File: config.mk
export PLATFORM = ihp-sg13g2
export DESIGN_NAME = pool_tile_buffer_flat
export DESIGN_NICKNAME = d
export VERILOG_FILES = /design/src/rtl/pool_pkg.sv /design/src/rtl/pool_tile_buffer_if.sv /design/src/rtl/pool_tile_bank.sv /design/src/rtl/pool_tile_buffer.sv /design/src/flat_wrapper.sv
export SDC_FILE = /design/constraint.sdc
export NUM_CORES = 1
export LEC_CHECK = 0
export ABC_AREA = 1
export BUFFER_PORTS_ARGS = -buffer_cell sg13g2_buf_1
export CAP_MARGIN = 20
export CORE_MARGIN = 18
export CORE_UTILIZATION = 51
export DETAILED_ROUTE_END_ITERATION = 10
export GPL_TIMING_DRIVEN = 0
export PLACE_DENSITY = 0.78
export REMOVE_ABC_BUFFERS = 1
export SLEW_MARGIN = 20
export SYNTH_ARGS = -nofsm -noshare
export SYNTH_HDL_FRONTEND = slang
export SYNTH_SLANG_ARGS = --single-unit
export TNS_END_PERCENT = 30
File: constraint.sdc
create_clock -name clk -period 2.1 [get_ports clk]
set_clock_uncertainty 0.05 [all_clocks]
set_input_delay 0.105 -clock clk [delete_from_list [all_inputs] [get_ports clk]]
set_output_delay 0.105 -clock clk [all_outputs]
set_load 0.03 [all_outputs]
File: src/rtl/pool_pkg.sv
`default_nettype none
// ============================================================================
// Module   : pool_pkg
// Purpose  : Shared constants, types and helpers for the pooled-tile buffer.
//            Holds the default geometry (channels, element width, tile size),
//            the per-bank occupancy state type and the element offset function
//            that fixes the packed layout of a presented tile.
// Revision : 1.0 - initial release
// ============================================================================
package pool_pkg;

  localparam int c_def_ch     = 3;
  localparam int c_def_dw     = 8;
  localparam int c_def_tile_h = 3;
  localparam int c_def_tile_w = 3;

  // Occupancy of one storage bank: FREE while it can be written, FULL from
  // the beat that completes the tile until the consumer takes it.
  typedef enum logic [0:0] {
    BANK_FREE = 1'b0,
    BANK_FULL = 1'b1
  } bank_state_e;

  // Bit offset of element (channel c, row r, column k) inside a packed tile
  // of n elements per channel.
  function automatic int elem_off(input int c, input int r, input int k,
                                  input int n, input int tile_w, input int dw);
    return (c * n + r * tile_w + k) * dw;
  endfunction

endpackage
`default_nettype wire

File: src/rtl/pool_tile_buffer_if.sv
`default_nettype none
// ============================================================================
// Module   : pool_tile_buffer_if
// Purpose  : Beat-in / tile-out handshake bundle of the pooled-tile buffer.
//            in_vld/in_rdy/in_data : one element per channel per beat
//            out_vld/out_rdy/out_tile : one complete tile per handshake
//            wr_idx : raster position of the next accepted beat
//            Modport slave is the buffer side, master the producer/consumer.
// Revision : 1.0 - initial release
// ============================================================================
interface pool_tile_buffer_if
  import pool_pkg::*;
#(
  parameter int CH     = c_def_ch,
  parameter int DW     = c_def_dw,
  parameter int TILE_H = c_def_tile_h,
  parameter int TILE_W = c_def_tile_w
);
  localparam int c_n  = TILE_H * TILE_W;
  localparam int c_iw = $clog2(c_n);

  logic                   in_vld;
  logic                   in_rdy;
  logic [CH*DW-1:0]       in_data;
  logic                   out_vld;
  logic                   out_rdy;
  logic [CH*c_n*DW-1:0]   out_tile;
  logic [c_iw-1:0]        wr_idx;

  modport master (
    output in_vld, in_data, out_rdy,
    input  in_rdy, out_vld, out_tile, wr_idx
  );

  modport slave (
    input  in_vld, in_data, out_rdy,
    output in_rdy, out_vld, out_tile, wr_idx
  );

endinterface
`default_nettype wire

File: src/rtl/pool_tile_bank.sv
`default_nettype none
// ============================================================================
// Module   : pool_tile_bank
// Purpose  : One tile of storage: CH x TILE_H x TILE_W elements of DW bits.
//            A write stores all CH channels of one beat at raster index i_idx.
// Ports    : clk, rst_n (async, active-low, clears storage)
//            i_we   - write strobe
//            i_idx  - raster index (row*TILE_W + col) of the beat
//            i_data - channel c at [c*DW +: DW]
//            o_tile - packed tile, element (c,r,k) at elem_off(c,r,k,...)
// Revision : 1.0 - initial release
// ============================================================================
module pool_tile_bank
  import pool_pkg::*;
#(
  parameter int CH     = c_def_ch,
  parameter int DW     = c_def_dw,
  parameter int TILE_H = c_def_tile_h,
  parameter int TILE_W = c_def_tile_w
) (
  input  logic                                  clk,
  input  logic                                  rst_n,
  input  logic                                  i_we,
  input  logic [$clog2(TILE_H*TILE_W)-1:0]      i_idx,
  input  logic [CH*DW-1:0]                      i_data,
  output logic [CH*TILE_H*TILE_W*DW-1:0]        o_tile
);
  localparam int c_n  = TILE_H * TILE_W;
  localparam int c_iw = $clog2(c_n);

  for (genvar c = 0; c < CH; c++) begin : g_ch
    for (genvar r = 0; r < TILE_H; r++) begin : g_row
      for (genvar k = 0; k < TILE_W; k++) begin : g_col
        localparam int c_idx = r * TILE_W + k;
        logic [DW-1:0] r_elem;

        always_ff @(posedge clk or negedge rst_n) begin
          if (!rst_n) begin
            r_elem <= '0;
          end else if (i_we && (i_idx == c_iw'(c_idx))) begin
            r_elem <= i_data[c*DW +: DW];
          end
        end

        assign o_tile[elem_off(c, r, k, c_n, TILE_W, DW) +: DW] = r_elem;
      end
    end
  end

endmodule
`default_nettype wire

File: src/rtl/pool_tile_buffer.sv
`default_nettype none
// ============================================================================
// Module   : pool_tile_buffer
// Purpose  : Collects raster-ordered beats (one element per channel) into a
//            complete TILE_H x TILE_W tile and presents it with a valid/ready
//            handshake.
// Ports    : clk    - clock, all state on rising edge
//            rst_n  - asynchronous active-low reset (discards everything)
//            clr    - synchronous abort of the tile being written
//            bus    - pool_tile_buffer_if.slave (beat in, tile out, wr_idx)
// Config   : POOL_TILE_PINGPONG_EN defined   -> two banks; the next tile
//                                               fills while one is presented
//            POOL_TILE_PINGPONG_EN undefined -> single bank; input stalls
//                                               while the tile is presented
// Revision : 1.0 - initial release
// ============================================================================
module pool_tile_buffer
  import pool_pkg::*;
#(
  parameter int CH     = c_def_ch,
  parameter int DW     = c_def_dw,
  parameter int TILE_H = c_def_tile_h,
  parameter int TILE_W = c_def_tile_w
) (
  input  logic               clk,
  input  logic               rst_n,
  input  logic               clr,
  pool_tile_buffer_if.slave  bus
);
  localparam int c_n  = TILE_H * TILE_W;
  localparam int c_iw = $clog2(c_n);
  localparam int c_tw = CH * c_n * DW;
`ifdef POOL_TILE_PINGPONG_EN
  localparam int c_nb = 2;
`else
  localparam int c_nb = 1;
`endif

  bank_state_e       r_bank_st     [c_nb];
  bank_state_e       w_bank_st_nxt [c_nb];
  logic [c_iw-1:0]   r_wr_idx;
  logic [c_iw-1:0]   w_wr_idx_nxt;
  logic              w_wsel;
  logic              w_rsel;
  logic              w_in_rdy;
  logic              w_out_vld;
  logic              w_acc;
  logic              w_last;
  logic              w_out_hs;
  logic [c_nb-1:0]   w_bank_we;
  logic [c_tw-1:0]   w_tile [c_nb];
  logic [c_tw-1:0]   w_out_tile;

  // --------------------------------------------------------------------------
  // Bank selection. With two banks, the write pointer advances on each
  // completed tile and the read pointer on each delivered tile, so tiles
  // leave in the order they were written.
  // --------------------------------------------------------------------------
`ifdef POOL_TILE_PINGPONG_EN
  logic r_wsel;
  logic r_rsel;

  always_ff @(posedge clk or negedge rst_n) begin
    if (!rst_n) begin
      r_wsel <= 1'b0;
      r_rsel <= 1'b0;
    end else begin
      if (w_last) begin
        r_wsel <= ~r_wsel;
      end
      if (w_out_hs) begin
        r_rsel <= ~r_rsel;
      end
    end
  end

  assign w_wsel = r_wsel;
  assign w_rsel = r_rsel;
`else
  assign w_wsel = 1'b0;
  assign w_rsel = 1'b0;
`endif

  // --------------------------------------------------------------------------
  // Status decode: ready and valid depend on registered state only.
  // --------------------------------------------------------------------------
  always_comb begin
    w_in_rdy   = 1'b0;
    w_out_vld  = 1'b0;
    w_out_tile = '0;
    for (int b = 0; b < c_nb; b++) begin
      if (w_wsel == 1'(b)) begin
        w_in_rdy = (r_bank_st[b] == BANK_FREE);
      end
      if (w_rsel == 1'(b)) begin
        w_out_vld  = (r_bank_st[b] == BANK_FULL);
        w_out_tile = w_tile[b];
      end
    end
  end

  // clr wins over a beat arriving in the same cycle.
  assign w_acc    = bus.in_vld && w_in_rdy && !clr;
  assign w_last   = w_acc && (r_wr_idx == c_iw'(c_n - 1));
  assign w_out_hs = w_out_vld && bus.out_rdy;

  // --------------------------------------------------------------------------
  // Next state. A completing write and a read handshake always target
  // different banks (one must be FREE, the other FULL), so both apply.
  // --------------------------------------------------------------------------
  always_comb begin
    w_wr_idx_nxt = r_wr_idx;
    if (clr || w_last) begin
      w_wr_idx_nxt = '0;
    end else if (w_acc) begin
      w_wr_idx_nxt = r_wr_idx + c_iw'(1);
    end

    for (int b = 0; b < c_nb; b++) begin
      w_bank_st_nxt[b] = r_bank_st[b];
      w_bank_we[b]     = w_acc && (w_wsel == 1'(b));
      if (w_last && (w_wsel == 1'(b))) begin
        w_bank_st_nxt[b] = BANK_FULL;
      end
      if (w_out_hs && (w_rsel == 1'(b))) begin
        w_bank_st_nxt[b] = BANK_FREE;
      end
    end
  end

  always_ff @(posedge clk or negedge rst_n) begin
    if (!rst_n) begin
      r_wr_idx <= '0;
      for (int b = 0; b < c_nb; b++) begin
        r_bank_st[b] <= BANK_FREE;
      end
    end else begin
      r_wr_idx <= w_wr_idx_nxt;
      for (int b = 0; b < c_nb; b++) begin
        r_bank_st[b] <= w_bank_st_nxt[b];
      end
    end
  end

  // --------------------------------------------------------------------------
  // Storage banks
  // --------------------------------------------------------------------------
  for (genvar b = 0; b < c_nb; b++) begin : g_bank
    pool_tile_bank #(
      .CH     (CH),
      .DW     (DW),
      .TILE_H (TILE_H),
      .TILE_W (TILE_W)
    ) u_bank (
      .clk    (clk),
      .rst_n  (rst_n),
      .i_we   (w_bank_we[b]),
      .i_idx  (r_wr_idx),
      .i_data (bus.in_data),
      .o_tile (w_tile[b])
    );
  end

  assign bus.in_rdy   = w_in_rdy;
  assign bus.out_vld  = w_out_vld;
  assign bus.out_tile = w_out_tile;
  assign bus.wr_idx   = r_wr_idx;

endmodule
`default_nettype wire

File: src/flat_wrapper.sv
// flat-port wrapper written by rule: the top's interface ports become plain ports
module pool_tile_buffer_flat import pool_pkg::*;
#(
  parameter int CH     = c_def_ch,
  parameter int DW     = c_def_dw,
  parameter int TILE_H = c_def_tile_h,
  parameter int TILE_W = c_def_tile_w
)
  (clk, rst_n, clr, bus_in_vld, bus_in_data, bus_out_rdy, bus_in_rdy, bus_out_vld, bus_out_tile, bus_wr_idx);
  pool_tile_buffer_if #(.CH(CH), .DW(DW), .TILE_H(TILE_H), .TILE_W(TILE_W)) bus_i ();
  input  logic clk;
  input  logic rst_n;
  input  logic clr;
  input wire logic [$bits(bus_i.in_vld)-1:0] bus_in_vld;
  input wire logic [$bits(bus_i.in_data)-1:0] bus_in_data;
  input wire logic [$bits(bus_i.out_rdy)-1:0] bus_out_rdy;
  output wire logic [$bits(bus_i.in_rdy)-1:0] bus_in_rdy;
  output wire logic [$bits(bus_i.out_vld)-1:0] bus_out_vld;
  output wire logic [$bits(bus_i.out_tile)-1:0] bus_out_tile;
  output wire logic [$bits(bus_i.wr_idx)-1:0] bus_wr_idx;
  assign bus_i.in_vld = bus_in_vld;
  assign bus_i.in_data = bus_in_data;
  assign bus_i.out_rdy = bus_out_rdy;
  assign bus_in_rdy = bus_i.in_rdy;
  assign bus_out_vld = bus_i.out_vld;
  assign bus_out_tile = bus_i.out_tile;
  assign bus_wr_idx = bus_i.wr_idx;
  pool_tile_buffer #(.CH(CH), .DW(DW), .TILE_H(TILE_H), .TILE_W(TILE_W)) u_core (.clk(clk), .rst_n(rst_n), .clr(clr), .bus(bus_i));
endmodule
==> impl_metrics.ini, run 1 <==
[logic_synthesis]
synthFlopType = dfrbpq_1
netlist_top_cells_area = dfrbpq_1, nand2_1, nand4_1
synthCells = 999
synth_top_area_cell = dfrbpq_1
synthTopCellsByCount = nand2_1, dfrbpq_1, nand4_1
avgSynthCellArea_um2 = 17.59
synth_most_common_cell = nand2_1
synth.distinct_cells = 18
yosys.area.top_type_share_pct = 61.62
ys_seq_area_share_pct = 61.62
synth.ff_latch_count = 221
syn_area_um2 = 17570
yosysWarnings = 1

[global_route]
grt_pass1_wl_um = 71340
grt_max_degree = 9
grt_usage_pct = 12.80
overflow = 0
grt_antenna_before_repair = 0
grt_pass1_vias = 8915

[hold_path]
hp-class = input pin to register
holdPathStages = 3

[placed_design]
gp_congestion = 0.5321
place_ws_ns = -0.1206
hpwl_um = 37650
placement.io_buffers = 250

[routing]
routed_wl_um = 48270
wl_metal2_um = 24470
ant_nets = 0
drcViolationCount = 0
drt_iter0_drc = 624
firstDrtPassIters = 5
wire_per_inst_um = 36.02
wl_metal3_um = 21800
detailroute.wirelength.metal4_um = 1956
via_per_inst = 6.584
vias = 8822

[power_and_ir_drop]
p_comb_share_pct = 13.2
ir_drop_v = 0.01256
p_int_mw = 8.986
clkPwrFrac_pct = 28.9
switching_share_pct = 22.04
sequentialPowerShare_pct = 57.9
power_density_nw_per_um2 = 552.3
cellLeakagePower_nw = 917.3
p_total_mw = 11.53
p_switching_mw = 2.541

[timing]
finalHoldViolCount = 0
max_freq_ghz = 0.5135
rsz0062_at_grt = no
slew_headroom_pct = 87.65
worst_slack_ns = 0.1528
period_share_pct = 92.73
finalSetupViolCount = 0
worst_pin_slew_ns = 0.3096
slew_viol_final = 0
fin_crit_ns = 1.947
drv_fanout = 0
finalSetupTns_ns = 0

[floorplanning]
start_util_pct = 52.26
die_area_um2 = 49110
dieHeight_um = 221.6
ios = 251
rows = 48
core_area_um2 = 33620
fp.dieW_um = 221.6
num_tap_cells = 0

[job]
cap_violations = 0

[critical_path]
cp-start-kind = register
critPathRequiredTime_ns = 2.23
critPathSlowestCell = buf_1
critical_path_class = register to register
arrival_ns = 2.08
endpoint_kind = register
worstPathMaxFanout = 8
critical_path.most_common_cell = buf_1
rr_worst_depth = 12
worst_path_largest_cell_delay_ns = 0.21
critical_path.cell_chain = buf_1, buf_2, inv_1, buf_1, buf_1, buf_1, buf_1, nand3_1, buf_1, buf_1, nand2_1, nand2_1

[clock_tree]
cts_root_buf = buf_8
cts_tree = built
numClockSinks = 221
cts_htree_levels = 2
numCtsBuffers = 33
insertion_delay_ns = 0.30
clk_pin_slew_worst_paths_ns = 0.03
clockBufferDepth = 3

[cells_and_area]
diodes = 0
n_fill_cell = 1690
synthToLayoutAreaGrowth_pct = 18.81
drive_gt1_share_pct = 4.478
seqCellArea_um2 = 10830
final_nets = 1370
multi_input_area_um2 = 5371

[run_status]
status = finished clean
==> logic make-up after synthesis <==
group / count (synthesis) / synth area share [%]
and+or+nand+nor: 583 / 27.86
DFF: 221 / 61.62
AOI/OAI and AO/OA: 52 / 2.685
buffers and inverters: 143 / 7.828
==> final timing paths <==
kind | from | to | slack (ns)
worst max-delay path | u_core.bus.wr_idx[2]$_DFFE_PN0P_ | register | 0.15
min in group asynchronous | rst_n | async pin | 0.23
worst min register to register | register | register | 0.23
max in group asynchronous | rst_n | async pin | 0.84
worst min-delay path | bus_in_data[5] | register | 0.04
worst max register to register | u_core.bus.wr_idx[2]$_DFFE_PN0P_ | register | 0.15
==> metal layers <==
metal / vias up / global-route usage [%] / part of all wire (%)
Metal4: 7 / 0.1970 / 4.1
Metal5: - / 0 / 0.095
Metal3: 288 / 20.12 / 45
Metal2: 4329 / 32.12 / 51
Metal1: 4198 / - / -
==> per-stage QoR <==
stage	hold slack [ns]	std cells	instance area, um2	utilization (%)
global placement	0.1895	1137	18180	54.07
global route	0.02617	1340	20870	62.09
floorplan	0.1288	887	16360	-
finish	0.04002	1340	20870	62.09
detailed placement	0.1952	1306	19410	57.72
CTS	0.01855	1341	20850	62.01
==> cells in the final DEF, fill, tap and decap left out, types with 2 or more instances in the layout <==
master,count
buf_4,2
buf_8,6
dfrbpq_1,221
nand2_1,390
inv_1,30
o21ai_1,51
nor2_1,6
buf_1,400
nand3_1,9
buf_16,28
nor2_2,3
nand2_2,3
buf_2,16
nand4_1,169
==> registers in the layout (all words and copies together), names as in the netlist <==
signal                                        flops
u_core.g_bank.u_bank.g_ch.g_row.g_col.r_elem    216
u_core.bus.wr_idx                                 4
u_core.r_bank_st                                  1
==> power groups by stage <==
stage	clock [mW]	combinational (mW)	sequential, mW
after floorplan	0	0.319	7.22
after global placement	0	1.44	6.79
after detailed placement	0	1.53	6.72
after CTS	3.32	1.54	6.67
after global routing	3.47	1.64	6.71
final	3.33	1.53	6.68
==> what timing repair did <==
action / in CTS / in global routing
cloned: 0 / 0
setup endpoints to repair: 29 / 114
hold buffers: 1 / 0
setup buffers: 0 / 0
hold endpoints to repair: 1 / 0
resized for setup: 8 / 13
==> layout make-up <==
class,instances,share of cell area [%]
clock buffer,34,6.763
inverter,31,0.8171
multi-input combinational,635,25.73
sequential,221,51.87
timing repair buffer,419,14.82
==> worst max-delay path, delay by kind of cell (launching register included) <==
kind	cells	cell delay [ns]
DFF	1	0.16
buffers and inverters	9	1.35
and+or+nand+nor	3	0.25
Note: power is estimated with default switching activity, not from simulation.
==> run 2, diff against run 1 <==
- CORE_ASPECT_RATIO: default -> 1.4
- CORE_MARGIN: 18 -> default
==> impl_metrics.ini, run 2 (synthesized netlist as in run 1, its figures left out) <==
[power_and_ir_drop]
cellLeakagePower_nw = 914.9
ir_drop_v = 0.01686
switching_share_pct = 22.17
power_density_nw_per_um2 = 550.0
clkPwrFrac_pct = 28.9
sequentialPowerShare_pct = 57.8
p_comb_share_pct = 13.3
p_int_mw = 8.992
p_switching_mw = 2.561

[timing]
worst_pin_slew_ns = 0.2996
finalSetupTns_ns = 0
fin_hold_ws_ns = 0.03539
rsz0062_at_grt = no
period_share_pct = 92.81
finalHoldViolCount = 0
finalSetupViolCount = 0
worst_slack_ns = 0.1510
drv_fanout = 0
slew_viol_final = 0
max_freq_ghz = 0.5131
slew_headroom_pct = 88.05
fin_crit_ns = 1.949

[global_route]
grt_usage_pct = 13.14
grt_pass1_vias = 8980
grt_antenna_before_repair = 0
grt_pass1_wl_um = 72240
grt_max_degree = 9
grt_use_metal3_pct = 20.28
overflow = 0
use_metal2_pct = 33.11
grt.busiest_layer = Metal2
metal4_usage_pct = 0.3483

[routing]
vias = 8886
firstDrtPassIters = 4
via_per_inst = 6.572
drcViolationCount = 0
drt_iter0_drc = 662
routed_wl_um = 49200
wire_per_inst_um = 36.39
ant_nets = 0

[cells_and_area]
final_area_um2 = 21010
n_fill_cell = 1710
layout_commonest_cell = buf_1
diodes = 0
final_cell_mix = buf_1, nand2_1, dfrbpq_1
max_flop_register = u_core.g_bank.u_bank.g_ch.g_row.g_col.r_elem
drive_gt1_share_pct = 5.178
synthToLayoutAreaGrowth_pct = 19.57
final_nets = 1382
largest_register_ffs = 216

[floorplanning]
start_util_pct = 52.11
rows = 57
fp.dieW_um = 191.9
die_area_um2 = 48850
dieHeight_um = 254.6
core_area_um2 = 33720
num_tap_cells = 0
ios = 251

[clock_tree]
clockBufferDepth = 3
numCtsBuffers = 33
cts_root_buf = buf_8
numClockSinks = 221
insertion_delay_ns = 0.30
clk_pin_slew_worst_paths_ns = 0.03
cts_htree_levels = 2
cts_tree = built

[critical_path]
arrival_ns = 2.07
cp_top_family = buffers and inverters
critical_path_class = register to register
worst_path_largest_cell_delay_ns = 0.26
worst-path-buf-inv = 8
endpoint_kind = register
worstPathMaxFanout = 8
r2r_slack_ns = 0.15
critPathSlowestCell = dfrbpq_1
critical_path.cell_chain = buf_4, buf_2, inv_1, buf_1, buf_2, buf_1, nand3_1, buf_1, buf_2, nand2_1, nand2_1
cp-start-kind = register
critPathRequiredTime_ns = 2.22

[job]
cap_violations = 0

[hold_path]
hp-class = input pin to register

[placed_design]
placement.io_buffers = 250
place_ws_ns = -0.3845
hpwl_um = 37780
gp_congestion = 0.5241
placed_area_um2 = 19470

[run_status]
status = finished clean
==> run 2: cell count changes in the layout (fill, tap and decap cells not counted), sizes merged <==
cell,change
dlygate4sd3,+1
buf,+11
==> run 2: worst min-delay path: stages <==
cell	delay, ns
buf_1	0.12
nand4_1	0.08
nand2_1	0.05
==> run 2: metal layers <==
layer / wire length, um / vias up
Metal5: 0 / -
Metal4: 2901 / 0
Metal3: 21860 / 381
Metal2: 24440 / 4284
Metal1: - / 4221
==> run 2: through the flow <==
stage | utilization, % | power (mW) | cells
after floorplan | - | 7.536 | 887
after global placement | 53.92 | 8.228 | 1137
after detailed placement | 57.75 | 8.251 | 1315
after CTS | 62.21 | 11.54 | 1352
after global routing | 62.31 | 11.84 | 1352
final | 62.31 | 11.55 | 1352
==> run 2: power groups by stage <==
stage | clock, mW | sequential, mW | combinational (mW)
after floorplan | 0 | 7.22 | 0.319
after global placement | 0 | 6.79 | 1.44
after detailed placement | 0 | 6.72 | 1.53
after CTS | 3.32 | 6.68 | 1.54
after global routing | 3.47 | 6.72 | 1.65
final | 3.34 | 6.68 | 1.53
==> run 2: worst paths after layout <==
kind	startpoint	to	cells after the start
max reg2reg	u_core.bus.wr_idx[2]$_DFFE_PN0P_	register	11
min in group asynchronous	rst_n	async pin	3
max	u_core.bus.wr_idx[2]$_DFFE_PN0P_	register	11
min reg2reg	register	register	2
min	bus_in_data[16]	register	3
max in group asynchronous	rst_n	async pin	6
==> run 2: cell type report <==
cell class                 count  area [um2]  share of cell area (%)
clock buffer                  34        1412                   6.720
inverter                      31       170.6                  0.8119
multi-input combinational    635        5367                   25.55
sequential                   221       10830                   51.54
timing repair buffer         431        3231                   15.38
==> run 2: repair_timing <==
| action | in CTS | in global routing |
|---|---|---|
| pin swaps | 2 | 0 |
| setup buffers | 4 | 1 |
| endpoints found under the setup margin | 114 | 154 |
| resized for setup | 18 | 11 |
| hold endpoints to repair | 2 | 0 |
| hold buffers | 2 | 0 |
==> run 3, diff against run 2 <==
- SYNTH_HIERARCHICAL: default -> 1
==> impl_metrics.ini, run 3 <==
[routing]
wire_per_inst_um = 34.13
detailroute.wirelength.metal4_um = 1448
firstDrtPassIters = 4
wl_metal2_um = 26080
via_per_inst = 6.150
drt_iter0_drc = 568
vias = 8800
routed_wl_um = 48850
drcViolationCount = 0
ant_nets = 0
wl_metal3_um = 21310

[critical_path]
worstPathMaxFanout = 8
worst_path_largest_cell_delay_ns = 0.26
timing.rr.start = u_core/bus.wr_idx[1]$_DFFE_PN0P_
critical_path_class = register to register
critPathSlowestCell = buf_2
arrival_ns = 2.10
cp-start-kind = register
critPathRequiredTime_ns = 2.22
rr_worst_depth = 10
critical_path.cell_chain = buf_1, buf_2, nor3_2, buf_1, buf_2, nand2_2, buf_1, buf_2, nand2_2, nand2_1
endpoint_kind = register
r2r_slack_ns = 0.12
crit_start = u_core/bus.wr_idx[1]$_DFFE_PN0P_

[timing]
max_freq_ghz = 0.5056
fin_crit_ns = 1.978
period_share_pct = 94.19
fin_hold_ws_ns = 0.02432
finalHoldViolCount = 0
worst_pin_slew_ns = 0.3279
slew_viol_final = 0
finalSetupViolCount = 0
drv_fanout = 0
rsz0062_at_grt = no
slew_headroom_pct = 86.92

[cells_and_area]
final_cell_mix = buf_1, nand2_1, dfrbpq_1
layout_commonest_cell = buf_1
largest_register_ffs = 216
final_area_um2 = 21620
synthToLayoutAreaGrowth_pct = 23.16
final_nets = 1461
max_flop_register = u_core/g_bank.u_bank/g_ch.g_row.g_col.r_elem
fin_util_pct = 64.13
instances_no_fill = 1431
drive_gt1_share_pct = 6.499
diodes = 0
n_fill_cell = 1703

[hold_path]
holdPathStages = 3
hp-class = input pin to register
hold_path_startpoint = bus_in_data[13]

[logic_synthesis]
ys_seq_area_share_pct = 61.67
synthFlopType = dfrbpq_1
syn_area_um2 = 17550
yosys.area.top_type_share_pct = 61.67
netlist_top_cells_area = dfrbpq_1, nand2_1, nand3_1
synthSimpleGateAreaFrac_pct = 32.07
synth_comb_area_leader = simple AND/OR/NAND/NOR gates
synth_most_common_cell = nand2_1
synth.distinct_cells = 20
synthCells = 1040
yosysWarnings = 5
synth.area.mux_share_pct = 0
synth_top_area_cell = dfrbpq_1
synth.ff_latch_count = 221
synthXorXnorAreaFrac_pct = 0.08269
synthTopCellsByCount = nand2_1, dfrbpq_1, nand3_1
synth_compound_area_share_pct = 0.1034
avgSynthCellArea_um2 = 16.88

[placed_design]
gp_congestion = 0.5332
placed_area_um2 = 19810
placement.io_buffers = 250
hpwl_um = 37820
place_inst = 1376

[clock_tree]
cts_htree_levels = 2
clockBufferDepth = 3
insertion_delay_ns = 0.29
numCtsBuffers = 33
cts_setup_buffers = 0
numClockSinks = 221
cts_tree = built
clk_pin_slew_worst_paths_ns = 0.03
cts_root_buf = buf_8

[floorplanning]
dieHeight_um = 254.5
fp.dieW_um = 191.8
num_tap_cells = 0
core_area_um2 = 33720
rows = 57
start_util_pct = 52.07
die_area_um2 = 48820
ios = 251

[global_route]
overflow = 0
grt_pass1_wl_um = 71570
grt_usage_pct = 13.12
grt_max_degree = 9
grt_antenna_before_repair = 0
grt_pass1_vias = 8809

[run_status]
status = finished clean

[power_and_ir_drop]
p_total_mw = 11.26
ir_drop_v = 0.01073
power_density_nw_per_um2 = 520.9
cellLeakagePower_nw = 882.3

[job]
cap_violations = 0
[run 3: cell count changes after synthesis, moves of 3 or more]
| cell | change |
|---|---|
| buf_1 | -8 |
| buf_2 | +8 |
| buf_4 | -6 |
| buf_8 | -11 |
| nand2_1 | -20 |
| nand2_2 | +30 |
| nand3_1 | +164 |
| nand4_1 | -145 |
| nor2_1 | +21 |
| nor2_2 | +3 |
| nor2b_1 | +27 |
| nor3_1 | +24 |
| o21ai_1 | -49 |
[run 3: worst max-delay path by stage]
| stage | to | slack, ns |
|---|---|---|
| detailed placement | register | -0.19 |
| CTS | register | 0.009 |
| finish | register | 0.12 |
| global route | register | 0.005 |
| floorplan | register | -1.66 |
| global placement | register | -4.33 |
[run 3: final cells by class]
| cell class | instances | area, um2 | area share, % |
|---|---|---|---|
| flip-flops and latches | 221 | 10830 | 50.08 |
| multi-input cells | 690 | 5670 | 26.23 |
| repair buffers | 452 | 3520 | 16.28 |
| clock buffers | 34 | 1412 | 6.529 |
| inverters | 34 | 192.3 | 0.8896 |
[run 3: stage by stage]
step / setup TNS [ns] / setup slack (ns)
after floorplan: -162.96 / -1.662
after global placement: -1317.04 / -4.330
after detailed placement: -8.801 / -0.1851
after CTS: 0 / 0.008560
after global routing: 0 / 0.004802
final: 0 / 0.1220
[run 3: where the power goes]
part	internal, mW	switching, mW
logic	0.377	1.03
clock network	2.14	1.17
registers	6.36	0.187
[run 3: cells by family after synthesis]
kind of cell    Yosys count
compound gates            2
xor+xnor                  1
buf+inv                 129
flops                   221
simple gates            687
[run 3: layer usage]
layer   up-vias  share of wire (%)  track usage [%]
Metal5        -                  0                0
Metal4        0                3.0          0.09823
Metal3      203                 44            19.93
Metal2     4304                 53            33.72
Metal1     4293                  -                -
[run 3: repair_timing]
action / in CTS / in global routing
hold endpoints to repair: 24 / 0
hold buffers: 22 / 0
endpoints found under the setup margin: 118 / 106
gates resized for setup: 6 / 14
[run 3: critical path: cells and delay by family (launching register included)]
kind	cells	cell delay [ns]
AND/OR/NAND/NOR	4	0.40
flip-flops	1	0.16
buffers and inverters	6	1.24
